[config.mk]
export PLATFORM = ihp-sg13g2
export DESIGN_NAME = ac_control
export DESIGN_NICKNAME = d
export VERILOG_FILES = /design/src/rtl/ac_pkg.sv /design/src/rtl/ac_control.sv
export SDC_FILE = /design/constraint.sdc
export NUM_CORES = 1
export LEC_CHECK = 0
export ABC_CLOCK_PERIOD_IN_PS = 1560
export BUFFER_PORTS_ARGS = -buffer_cell sg13g2_buf_2
export CAP_MARGIN = 20
export CORE_MARGIN = 20
export CORE_UTILIZATION = 35
export CTS_BUF_LIST = sg13g2_buf_8 sg13g2_buf_16
export DETAILED_ROUTE_END_ITERATION = 16
export GPL_TIMING_DRIVEN = 0
export MAX_ROUTING_LAYER = Metal4
export SYNTH_ARGS = -nofsm -noshare
export SYNTH_HDL_FRONTEND = slang
export SYNTH_SLANG_ARGS = --single-unit
[constraint.sdc]
create_clock -name clk_i -period 1.56 [get_ports clk_i]
set_clock_uncertainty 0.2 [all_clocks]
set_input_delay 0.078 -clock clk_i [delete_from_list [all_inputs] [get_ports clk_i]]
set_output_delay 0.078 -clock clk_i [all_outputs]
set_load 0.005 [all_outputs]
[src/rtl/ac_pkg.sv]
// Shared opcode and state encodings for the accumulator CPU controller.
package ac_pkg;

  typedef enum logic [2:0] {
    OP_ADD = 3'b000,
    OP_SUB = 3'b001,
    OP_LDA = 3'b010,
    OP_STA = 3'b011,
    OP_JMP = 3'b100,
    OP_JZ  = 3'b101,
    OP_JC  = 3'b110,
    OP_HLT = 3'b111
  } op_e;

  typedef enum logic [2:0] {
    S_IDLE   = 3'd0,
    S_FETCH  = 3'd1,
    S_DECODE = 3'd2,
    S_OPER   = 3'd3,
    S_BRANCH = 3'd4,
    S_HALT   = 3'd5
  } state_e;

endpackage

[src/rtl/ac_control.sv]
// Multi-cycle control FSM for the accumulator CPU: fetch, decode,
// operand access or branch, halt, plus a retired-instruction counter.
module ac_control
  import ac_pkg::*;
#(
  parameter int CNT_W = 16
) (
  input  logic             clk_i,
  input  logic             rst_i,
  input  logic             start_i,
  input  logic [2:0]       op_i,
  input  logic             mem_ready_i,
  input  logic             branch_i,
  output logic             mem_rd_o,
  output logic             mem_wr_o,
  output logic             addr_sel_o,
  output logic             ir_load_o,
  output logic             pc_inc_o,
  output logic             pc_load_o,
  output logic             ctrl_jmp_o,
  output logic             acc_load_o,
  output logic             flag_load_o,
  output logic             sub_o,
  output logic             halted_o,
  output logic [CNT_W-1:0] retired_o
);

  state_e           state_q, state_d;
  logic [CNT_W-1:0] retired_q, retired_d;

  logic is_sta;
  logic is_sub;
  logic is_alu;

  assign is_sta = (op_i == OP_STA);
  assign is_sub = (op_i == OP_SUB);
  assign is_alu = (op_i == OP_ADD) || is_sub;

  always_ff @(posedge clk_i or posedge rst_i) begin
    if (rst_i) begin
      state_q   <= S_IDLE;
      retired_q <= '0;
    end else begin
      state_q   <= state_d;
      retired_q <= retired_d;
    end
  end

  always_comb begin
    state_d = state_q;
    unique case (state_q)
      S_IDLE:   if (start_i) state_d = S_FETCH;
      S_FETCH:  if (mem_ready_i) state_d = S_DECODE;
      S_DECODE: begin
        if (op_i == OP_HLT)  state_d = S_HALT;
        else if (op_i[2])    state_d = S_BRANCH;
        else                 state_d = S_OPER;
      end
      S_OPER:   if (mem_ready_i) state_d = S_FETCH;
      S_BRANCH: state_d = S_FETCH;
      S_HALT:   if (start_i) state_d = S_FETCH;
      default:  state_d = S_IDLE;
    endcase
  end

  // An instruction retires when it leaves OPER or BRANCH.
  always_comb begin
    retired_d = retired_q;
    if ((state_q == S_OPER && mem_ready_i) || state_q == S_BRANCH)
      retired_d = retired_q + CNT_W'(1);
  end

  always_comb begin
    mem_rd_o    = 1'b0;
    mem_wr_o    = 1'b0;
    addr_sel_o  = 1'b0;
    ir_load_o   = 1'b0;
    pc_inc_o    = 1'b0;
    pc_load_o   = 1'b0;
    ctrl_jmp_o  = 1'b0;
    acc_load_o  = 1'b0;
    flag_load_o = 1'b0;
    sub_o       = 1'b0;
    halted_o    = 1'b0;
    unique case (state_q)
      S_FETCH: begin
        mem_rd_o  = 1'b1;
        ir_load_o = mem_ready_i;
        pc_inc_o  = mem_ready_i;
      end
      S_OPER: begin
        addr_sel_o  = 1'b1;
        mem_rd_o    = !is_sta;
        mem_wr_o    = is_sta;
        acc_load_o  = mem_ready_i && !is_sta;
        flag_load_o = mem_ready_i && is_alu;
        sub_o       = is_sub;
      end
      S_BRANCH: begin
        ctrl_jmp_o = 1'b1;
        pc_load_o  = branch_i;
      end
      S_HALT:  halted_o = 1'b1;
      default: ;
    endcase
  end

  assign retired_o = retired_q;

endmodule
==> flow_summary.rst, run 1 <==
.. list-table::
   :header-rows: 1

   * - Metric
     - Value
   * - Final worst path period need
     - about 1400 ps
   * - Dpl hpwl
     - about 2900 microns
   * - Data required, critical path
     - between 1000 and 1500 ps
   * - Cell with the biggest individual delay on the critical path
     - dfrbpq_1
   * - Initial standard-cell utilization of the core
     - 37.4%
   * - Share of cells above drive strength 1
     - 31.3%
   * - Result of the run
     - finished clean
   * - Largest family of logic cells by synthesized area
     - simple AND/OR/NAND/NOR gates
   * - Maximum single-stage delay on the critical path
     - 240 ps
   * - Post-Route WL
     - 3510 microns
   * - Fmax
     - about 700 MHz
   * - Worst path top cell family by delay
     - buffers and inverters
   * - Design Power
     - 0.00149 W
   * - Hold path startpoint
     - op_i[0]
   * - Routed wirelength normalized by instance count
     - 23.4 microns
   * - Avg Vias per Cell
     - 5.58
   * - Transition at the pin with the smallest max-transition slack
     - approximately 230 ps
   * - Predominant post-synthesis flop cell
     - dfrbpq_1
   * - Path type of the worst setup path
     - reg2reg
   * - CTS tree
     - built
   * - Die Width
     - 112 microns
   * - Launch point of the critical path
     - state_q[0]
   * - Setup violators final
     - 0
   * - DR DRC count
     - 0
   * - Largest buffer count on any clock path
     - 2
   * - Class of the worst hold path
     - in2reg
   * - Vias
     - between 800 and 900
   * - Sum of negative setup slack
     - 0 ps
   * - CTS clk-pin slew, worst paths
     - about 20 ps
   * - Maximum number of pins on one net before global-route repair
     - 9
   * - Diodes inserted
     - 0
   * - Total global routing overflow
     - 0
   * - Unique masters post-synth
     - 24
   * - Worst path arrival time
     - about 1200 ps
   * - XOR/XNOR Fraction of Synth Area
     - between 10% and 20%
   * - H-tree levels
     - 2
   * - Violation count after the first detailed-route iteration
     - 42
   * - Post-synthesis instance area
     - roughly 1800 sq um
   * - Die Span Y
     - between 100 and 150 microns
   * - Launching point of the worst reg2reg path
     - state_q[0]
   * - Worst slew slack as a fraction of its limit
     - 90.9%
   * - Clock tree root buffer cell
     - buf_8
   * - Final hold violations
     - 0
   * - First-pass GRT wire length
     - 5490 microns
   * - Number of nets in the layout
     - between 150 and 200
   * - CORE AREA
     - 4870 sq um
   * - Fill cell count
     - 292
   * - Maximum fanout count along the critical path
     - 8
   * - Synthesized net count
     - 112
   * - Number of antenna-violating nets in the routed design
     - 0
   * - Tapcell Cnt
     - 0
   * - Register bit total from synthesis
     - 19
   * - Pins over their slew limit
     - 0
   * - Post-route setup slack
     - 130 ps
   * - Number of setup buffers added after CTS
     - 0
   * - Antenna violations before repair
     - 0
   * - PortBufs
     - 34
   * - TritonRoute pass-1 iters
     - 4
   * - Simple-Gate Fraction of Synth Area
     - 25.1%
   * - Place WS
     - 139 ps
   * - Final estimated routing congestion in global placement
     - 0.680
   * - Kind of end point of the critical path
     - register
   * - Cells after Synth
     - 104
   * - Pins over their fanout limit
     - 0
   * - Post-synthesis area per instance
     - 17.5 sq um
   * - Overall die area
     - 12600 sq um
   * - Worst vdd ir
     - 5.09 mV
   * - Synthesized-area fraction occupied by ao, oa, aoi and oai cells
     - 4.39%
   * - Unrepaired setup endpoints after global routing
     - no
   * - Leakage power figure
     - 173 nW
   * - Type of origin of the critical path
     - register
   * - Number of sinks on the clock net
     - 19
   * - Multiplexer area fraction after synthesis
     - 0%
   * - Max-cap violation count
     - 0
   * - Core Rows
     - 18
   * - Cell-by-cell listing of the critical path
     - nor2b_2, a22oi_1, buf_4, buf_8, buf_1, nor3_1, xor2_1
   * - Total buffers and inverters traversed by the critical path
     - 3
   * - Layout-stage area growth over the synthesis result
     - 26.6%
   * - Clock latency of the later-clocked register in the worst-skew pair
     - between 100 and 150 ps
   * - Global-route usage over all layers
     - 5.75%
   * - Total power per unit cell area
     - between 600 and 700 nW/um^2
   * - IO Pins
     - 35
   * - Yosys Warn Count
     - 1
   * - Final cycle utilization of the critical path
     - 91.7%
   * - Post-synthesis sequential area ratio
     - 51.2%
   * - TritonCTS buffer count
     - 5
   * - Via count of the first global-routing pass
     - just under 900
-- metal layers --
layer   track usage [%]  wire length, microns  vias up
Metal1                -                     -      453
Metal2             9.80                  1760      384
Metal3             7.01                  1750        0
Metal4                0                     0        0
Metal5                -                     0        -
-- cells in the mapped netlist (2+ instances only) --
cell type	count	area share, %
nand3_1	2	1.0
xor2_1	7	5.6
nand2_1	7	2.8
xnor2_1	9	7.2
o21ai_1	2	1.0
and2_1	5	2.5
nor2b_2	2	1.4
or2_2	2	1.2
inv_1	11	3.3
nand2b_1	2	1.0
a21o_1	2	1.4
a22oi_1	2	1.2
nor4_1	6	3.6
buf_4	2	1.6
dfrbpq_1	19	51
nor3_1	7	3.5
nand3b_1	3	2.1
nor2_1	4	1.6
nor2b_1	4	2.0
nand4_1	2	1.2
-- power breakdown --
group / total [W] / switching (W) / internal, W
registers: 0.000816 / 0.0000629 / 0.000753
clock network: 0.000358 / 0.000121 / 0.000237
logic: 0.000311 / 0.000141 / 0.000170
-- worst paths after layout --
check | cells after the start | slack [ps] | endpoint
setup / recovery | 7 | 130 | retired_o[5]
hold / removal | 4 | 50 | state_q[0]
setup reg to reg | 7 | 130 | retired_o[5]
hold reg to reg | 1 | 80 | retired_o[15]
max in group asynchronous | 4 | 760 | retired_o[10]
min in group asynchronous | 3 | 100 | retired_o[9]
-- per-stage QoR --
stage	util, %	hold slack [ps]	area [sq um]	cells
3_3_place_gp	43.7	49.3	2130	138
3_5_place_dp	44.4	61.6	2160	143
6_report	47.3	54.8	2300	150
4_1_cts	47.3	51.9	2300	150
2_1_floorplan	-	-40.5	1820	104
5_1_grt	47.3	72.1	2300	150
-- worst min-delay path, delay by kind of cell --
kind	cells	cell delay [ps]
and+or+nand+nor	1	60
buffers and inverters	1	60
AOI/OAI and AO/OA	2	160
-- sequential cells by signal, summed over array words and instances (netlist names) --
name and count:
retired_o 16, state_q 3
-- cell families after synthesis --
kind of cell    count (synthesis)
simple gates                   47
flops                          19
xor+xnor                       16
buf+inv                        15
compound gates                  7
-- placed cells by master, fill, tap and decap left out, types with 3 or more instances in the layout --
master / n
xor2_1: 7
nand3b_1: 3
buf_8: 6
dfrbpq_1: 19
inv_1: 12
nor2b_1: 4
xnor2_1: 9
nand2_1: 7
nor3_1: 7
and2_1: 5
buf_2: 34
nor4_1: 6
nor2_1: 4
buf_1: 6
-- repair_timing --
item | CTS | global route
hold endpoints to repair | 1 | 0
hold buffers | 1 | 0
resized for setup | 0 | 0
-- cell type report --
| type | count | area (sq um) | area share (%) |
|---|---|---|---|
| flip-flops and latches | 19 | 931 | 40.4 |
| multi-input cells | 70 | 767 | 33.3 |
| repair buffers | 40 | 361 | 15.7 |
| clock buffers | 5 | 118 | 5.12 |
| plain buffers | 4 | 59.9 | 2.60 |
| inverters | 11 | 59.9 | 2.60 |
| clock inverters | 1 | 5.44 | 0.236 |
Note: power is estimated with default switching activity, not from simulation.
==> run 2, diff against run 1 <==
--- a/config.mk
+++ b/config.mk
@@ -5,15 +5,17 @@
 export SDC_FILE = /design/constraint.sdc
 export NUM_CORES = 1
 export LEC_CHECK = 0
-export ABC_CLOCK_PERIOD_IN_PS = 1560
 export BUFFER_PORTS_ARGS = -buffer_cell sg13g2_buf_2
 export CAP_MARGIN = 20
+export CELL_PAD_IN_SITES_DETAIL_PLACEMENT = 0
+export CELL_PAD_IN_SITES_GLOBAL_PLACEMENT = 2
 export CORE_MARGIN = 20
-export CORE_UTILIZATION = 35
+export CORE_UTILIZATION = 33
 export CTS_BUF_LIST = sg13g2_buf_8 sg13g2_buf_16
 export DETAILED_ROUTE_END_ITERATION = 16
 export GPL_TIMING_DRIVEN = 0
 export MAX_ROUTING_LAYER = Metal4
+export PLACE_DENSITY_LB_ADDON = 0.1
 export SYNTH_ARGS = -nofsm -noshare
 export SYNTH_HDL_FRONTEND = slang
 export SYNTH_SLANG_ARGS = --single-unit
==> flow_summary.rst, run 2 (same netlist as run 1, synthesis figures left out) <==
.. list-table::
   :header-rows: 1

   * - Metric
     - Value
   * - Result of the run
     - finished clean
   * - Hold-fix buffers at CTS
     - 1
   * - Cell-by-cell listing of the critical path
     - nor2b_2, a22oi_1, buf_4, buf_8, buf_1, nor3_1, xor2_1
   * - Type of origin of the critical path
     - register
   * - Maximum fanout count along the critical path
     - 8
   * - Sum of negative setup slack
     - 0 ps
   * - Data required, critical path
     - around 1400 ps
   * - CTS tree
     - built
   * - Total global routing overflow
     - 0
   * - Unrepaired setup endpoints after global routing
     - no
   * - Number of flip-flops in the largest register
     - 16
   * - Design Power
     - 0.00149 W
   * - Via count of the first global-routing pass
     - 864
   * - Cell with the biggest individual delay on the critical path
     - dfrbpq_1
   * - Share of cells above drive strength 1
     - 31.3%
   * - Total power per unit cell area
     - about 650 nW/um^2
   * - Fill cell count
     - 310
   * - DR DRC count
     - 0
   * - Maximum number of pins on one net before global-route repair
     - 9
   * - Worst slew slack as a fraction of its limit
     - 90.9%
   * - Final worst path period need
     - approximately 1500 ps
   * - Routed wirelength normalized by instance count
     - about 24 microns
   * - Post-Route WL
     - 3580 microns
   * - Maximum single-stage delay on the critical path
     - 240 ps
   * - Layout-stage area growth over the synthesis result
     - 26.6%
   * - Number of setup buffers added after CTS
     - 0
   * - IO Pins
     - 35
   * - Final hold violations
     - 0
   * - First-pass GRT wire length
     - 5490 microns
   * - Antenna violations before repair
     - 0
   * - Tapcell Cnt
     - 0
   * - Leakage power figure
     - 180 nW
   * - Overall die area
     - 13000 sq um
   * - CORE AREA
     - 5030 sq um
   * - Number of nets in the layout
     - ~160
   * - Final estimated routing congestion in global placement
     - 0.590
   * - CTS clk-pin slew, worst paths
     - 30 ps
   * - Die Span Y
     - 114 microns
   * - Pins over their fanout limit
     - 0
   * - Pins over their slew limit
     - 0
   * - Count of instances resized after the clock tree is built
     - 0
   * - PortBufs
     - 34
   * - Setup violators final
     - 0
   * - Violation count after the first detailed-route iteration
     - 23
   * - Number of antenna-violating nets in the routed design
     - 0
   * - Max-cap violation count
     - 0
   * - Global-route usage over all layers
     - under 10%
   * - Vias
     - ~830
   * - Core Rows
     - 18
   * - Clock latency of the later-clocked register in the worst-skew pair
     - ~140 ps
   * - Final cycle utilization of the critical path
     - between 90% and 100%
   * - Fmax
     - slightly below 700 MHz
   * - Worst hold slack after final layout
     - 30.0 ps
   * - Worst vdd ir
     - 3.17 mV
   * - Initial standard-cell utilization of the core
     - 36.1%
   * - Most common cell after layout, fill and taps aside
     - buf_2
   * - Kind of end point of the critical path
     - register
   * - Number of sinks on the clock net
     - 19
   * - TritonRoute pass-1 iters
     - 2
   * - Clock tree root buffer cell
     - buf_8
   * - Dpl hpwl
     - 2930 microns
   * - H-tree levels
     - 2
   * - Class of the worst hold path
     - in2reg
   * - Path type of the worst setup path
     - reg2reg
   * - TritonCTS buffer count
     - 5
   * - Diodes inserted
     - 0
   * - Avg Vias per Cell
     - 5.56
   * - Die Width
     - 114 microns
   * - Transition at the pin with the smallest max-transition slack
     - 228 ps
   * - Largest buffer count on any clock path
     - 2
   * - Highest-count cells in the layout ignoring fill and taps
     - buf_2 (34), dfrbpq_1 (19), inv_1 (12), xnor2_1 (9)
   * - Worst path arrival time
     - 1270 ps
-- run 2: cell counts in the layout (fill, tap and decap cells not counted) --
Identical to the previous run, type by type.
-- run 2: report_power, final --
group          switching [W]  total [W]  internal [W]
Combinational       0.000139   0.000309      0.000170
Clock               0.000128   0.000366      0.000238
Sequential         0.0000661   0.000819      0.000753
-- run 2: path summary, 6_finish.rpt --
| kind | cells past startpoint | slack, ps | endpoint | from |
|---|---|---|---|---|
| min | 4 | 30 | state_q[1] | op_i[2] |
| min reg2reg | 1 | 80 | retired_o[15] | retired_o[15] |
| max | 7 | 110 | retired_o[5] | state_q[0] |
| max reg2reg | 7 | 110 | retired_o[5] | state_q[0] |
| min in group asynchronous | 3 | 120 | state_q[0] | rst_i |
| max in group asynchronous | 4 | 660 | retired_o[0] | rst_i |
-- run 2: final cells by class --
class / instances / area (sq um) / area share, %
Multi-Input combinational cell: 70 / 767 / 33.3
Timing Repair Buffer: 40 / 361 / 15.7
Clock buffer: 5 / 118 / 5.12
Sequential cell: 19 / 931 / 40.4
Clock inverter: 1 / 5.44 / 0.236
Buffer: 4 / 59.9 / 2.60
Inverter: 11 / 59.9 / 2.60
-- run 2: metrics by stage --
step	util, %	worst slack (ps)	instance area [sq um]	std cells
6_report	45.8	108	2300	150
5_1_grt	45.8	3.30	2300	150
4_1_cts	45.8	110	2300	150
3_5_place_dp	43.0	120	2160	143
3_3_place_gp	42.3	271	2130	138
2_1_floorplan	-	394	1820	104
-- run 2: critical path: cells and delay by family (launching register included) --
family	cells	cell delay, ps
AND/OR/NAND/NOR	2	340
flip-flops	1	240
buffers and inverters	3	330
XOR/XNOR	1	120
AO/OA/AOI/OAI	1	90
-- run 2: per-layer routing --
metal / share of wire, % / GRT usage (%) / routed length, microns / vias to the layer above
Metal5: 0 / - / 0 / -
Metal4: 0.11 / 0 / 4 / 0
Metal3: 50 / 7.07 / 1790 / 2
Metal2: 50 / 9.69 / 1780 / 381
Metal1: - / - / - / 451
==> run 3, diff against run 2 <==
--- a/config.mk
+++ b/config.mk
@@ -16,6 +16,7 @@
 export GPL_TIMING_DRIVEN = 0
 export MAX_ROUTING_LAYER = Metal4
 export PLACE_DENSITY_LB_ADDON = 0.1
+export SETUP_SLACK_MARGIN = 0.3
 export SYNTH_ARGS = -nofsm -noshare
 export SYNTH_HDL_FRONTEND = slang
 export SYNTH_SLANG_ARGS = --single-unit
==> flow_summary.rst, run 3 (same netlist as run 1, synthesis figures left out) <==
.. list-table::
   :header-rows: 1

   * - Metric
     - Value
   * - Result of the run
     - finished clean
   * - H-tree levels
     - 2
   * - Worst slew slack as a fraction of its limit
     - approximately nine tenths
   * - First-pass GRT wire length
     - approximately 5700 microns
   * - Final cycle utilization of the critical path
     - 78.1%
   * - Clock latency of the later-clocked register in the worst-skew pair
     - 140 ps
   * - Hold path endpoint
     - state_q[1]
   * - Total global routing overflow
     - 0
   * - Sum of negative setup slack
     - 0 ps
   * - Unrepaired setup endpoints after global routing
     - yes
   * - Metal2 usage in global routing
     - under 10%
   * - Routing usage on Metal3
     - 7.13%
   * - Total power per unit cell area
     - 618 nW/um^2
   * - Kind of end point of the critical path
     - register
   * - Final hold violations
     - 0
   * - Clock tree root buffer cell
     - buf_8
   * - Most used routing layer
     - Metal2
   * - Register-to-Register Path Depth
     - 7
   * - Highest-count cells in the layout ignoring fill and taps
     - buf_2 (35), buf_1 (20), inv_1 (12), dfrbpq_1 (10)
   * - Placed cell count
     - ~140
   * - Final Instance Count excl. Fillers
     - ~170
   * - Overall die area
     - 13000 sq um
   * - IO Pins
     - 35
   * - Global-route usage over all layers
     - 5.84%
   * - Max-cap violation count
     - 0
   * - Type of origin of the critical path
     - register
   * - Post-Route WL
     - slightly below 4000 microns
   * - Die Width
     - 114 microns
   * - Hold path startpoint
     - op_i[2]
   * - Final worst path period need
     - 1220 ps
   * - Number of antenna-violating nets in the routed design
     - 0
   * - Fmax
     - between 800 and 900 MHz
   * - Avg Vias per Cell
     - 5.28
   * - Largest buffer count on any clock path
     - 2
   * - Final estimated routing congestion in global placement
     - 0.590
   * - TritonCTS buffer count
     - 5
   * - Setup violators final
     - 0
   * - Number of flip-flops in the largest register
     - 16
   * - Fill cell count
     - 304
   * - Diodes inserted
     - 0
   * - Min-Delay Path Depth
     - 4
   * - Metal4 layer usage reported by global route
     - 0%
   * - Die Span Y
     - 114 microns
   * - Number of sinks on the clock net
     - 19
   * - Number of nets in the layout
     - 176
   * - Transition at the pin with the smallest max-transition slack
     - 230 ps
   * - Routed wirelength normalized by instance count
     - 23.1 microns
   * - Pins over their fanout limit
     - 0
   * - Antenna violations before repair
     - 0
   * - Most common cell after layout, fill and taps aside
     - buf_2
   * - CTS clk-pin slew, worst paths
     - 30 ps
   * - PortBufs
     - 34
   * - Class of the worst hold path
     - in2reg
   * - TritonRoute pass-1 iters
     - 3
   * - Pins over their slew limit
     - 0
   * - CORE AREA
     - 5030 sq um
   * - Layout-stage area growth over the synthesis result
     - 41.6%
   * - Worst flop-to-flop path endpoint
     - retired_o[10]
   * - Vias
     - between 800 and 900
   * - Maximum fanout count along the critical path
     - 6
   * - Leakage power figure
     - 166 nW
   * - Share of cells above drive strength 1
     - ~40%
   * - Final standard cell utilization of the core
     - 51.2%
   * - Via count of the first global-routing pass
     - 883
   * - DR DRC count
     - 0
   * - Core Rows
     - 18
   * - Worst vdd ir
     - ~7 mV
   * - Violation count after the first detailed-route iteration
     - 35
   * - Path type of the worst setup path
     - reg2reg
   * - Initial standard-cell utilization of the core
     - 36.1%
   * - Dpl hpwl
     - 2930 microns
   * - Launching point of the worst reg2reg path
     - state_q[2]
   * - Data required, critical path
     - 1380 ps
   * - Worst path arrival time
     - about 1000 ps
   * - Maximum number of pins on one net before global-route repair
     - 9
   * - Setup slack of the worst register-to-register path
     - 340 ps
   * - Tapcell Cnt
     - 0
   * - CTS tree
     - built
-- run 3: cell count changes in the layout (fill, tap and decap cells not counted), sizes merged --
cell  delta
buf     +17
-- run 3: final cells by class --
cell class                      instances  area (sq um)  area share (%)
Sequential cell                        19           947            36.8
Multi-Input combinational cell         70           844            32.8
Timing Repair Buffer                   57           541            21.0
Clock buffer                            5           118            4.58
Buffer                                  4          59.9            2.33
Inverter                               11          59.9            2.33
Clock inverter                          1          5.44           0.211
-- run 3: how the worst max path moves through the flow --
stage                           from  cells past startpoint             to
after floorplan           state_q[0]                      6   retired_o[8]
final                     state_q[2]                      7  retired_o[10]
after global routing      state_q[2]                      8   retired_o[3]
after detailed placement  state_q[0]                      7   retired_o[6]
after CTS                 state_q[2]                      7   retired_o[3]
after global placement    state_q[0]                      5  retired_o[15]
-- run 3: timing repair --
| item | CTS | global route |
|---|---|---|
| setup buffers | 5 | 12 |
| resized for setup | 13 | 12 |
| gates cloned | 0 | 0 |
| hold buffers | 1 | 0 |
| hold endpoints to repair | 1 | 0 |
| pin swaps | 1 | 9 |
| setup endpoints to repair | 16 | 15 |
-- run 3: power by group --
part           switching, W  internal (W)
clock network      0.000130      0.000238
logic              0.000178      0.000226
registers         0.0000545      0.000764
total              0.000363       0.00123
-- run 3: stage by stage --
stage / power, W / hold slack, ps / setup slack [ps] / area (sq um)
detailed placement: 0.00114 / 31.8 / 120 / 2160
global placement: 0.00113 / 39.0 / 271 / 2130
global route: 0.00167 / 63.0 / 275 / 2570
floorplan: 0.000997 / -40.5 / 394 / 1820
finish: 0.00159 / 41.9 / 342 / 2570
CTS: 0.00154 / 17.2 / 309 / 2400
-- run 3: worst max-delay path: stages, from the launching register on --
cell	delay (ps)
dfrbpq_2	190
buf_1	80
nor2b_2	60
a22oi_1	80
buf_4	110
buf_2	90
nor4_2	160
xor2_1	130
-- run 3: layer usage --
| layer | share of wire [%] | wire, microns |
|---|---|---|
| Metal5 | 0 | 0 |
| Metal3 | 47 | 1830 |
| Metal2 | 52 | 2020 |
| Metal4 | 0.31 | 12 |
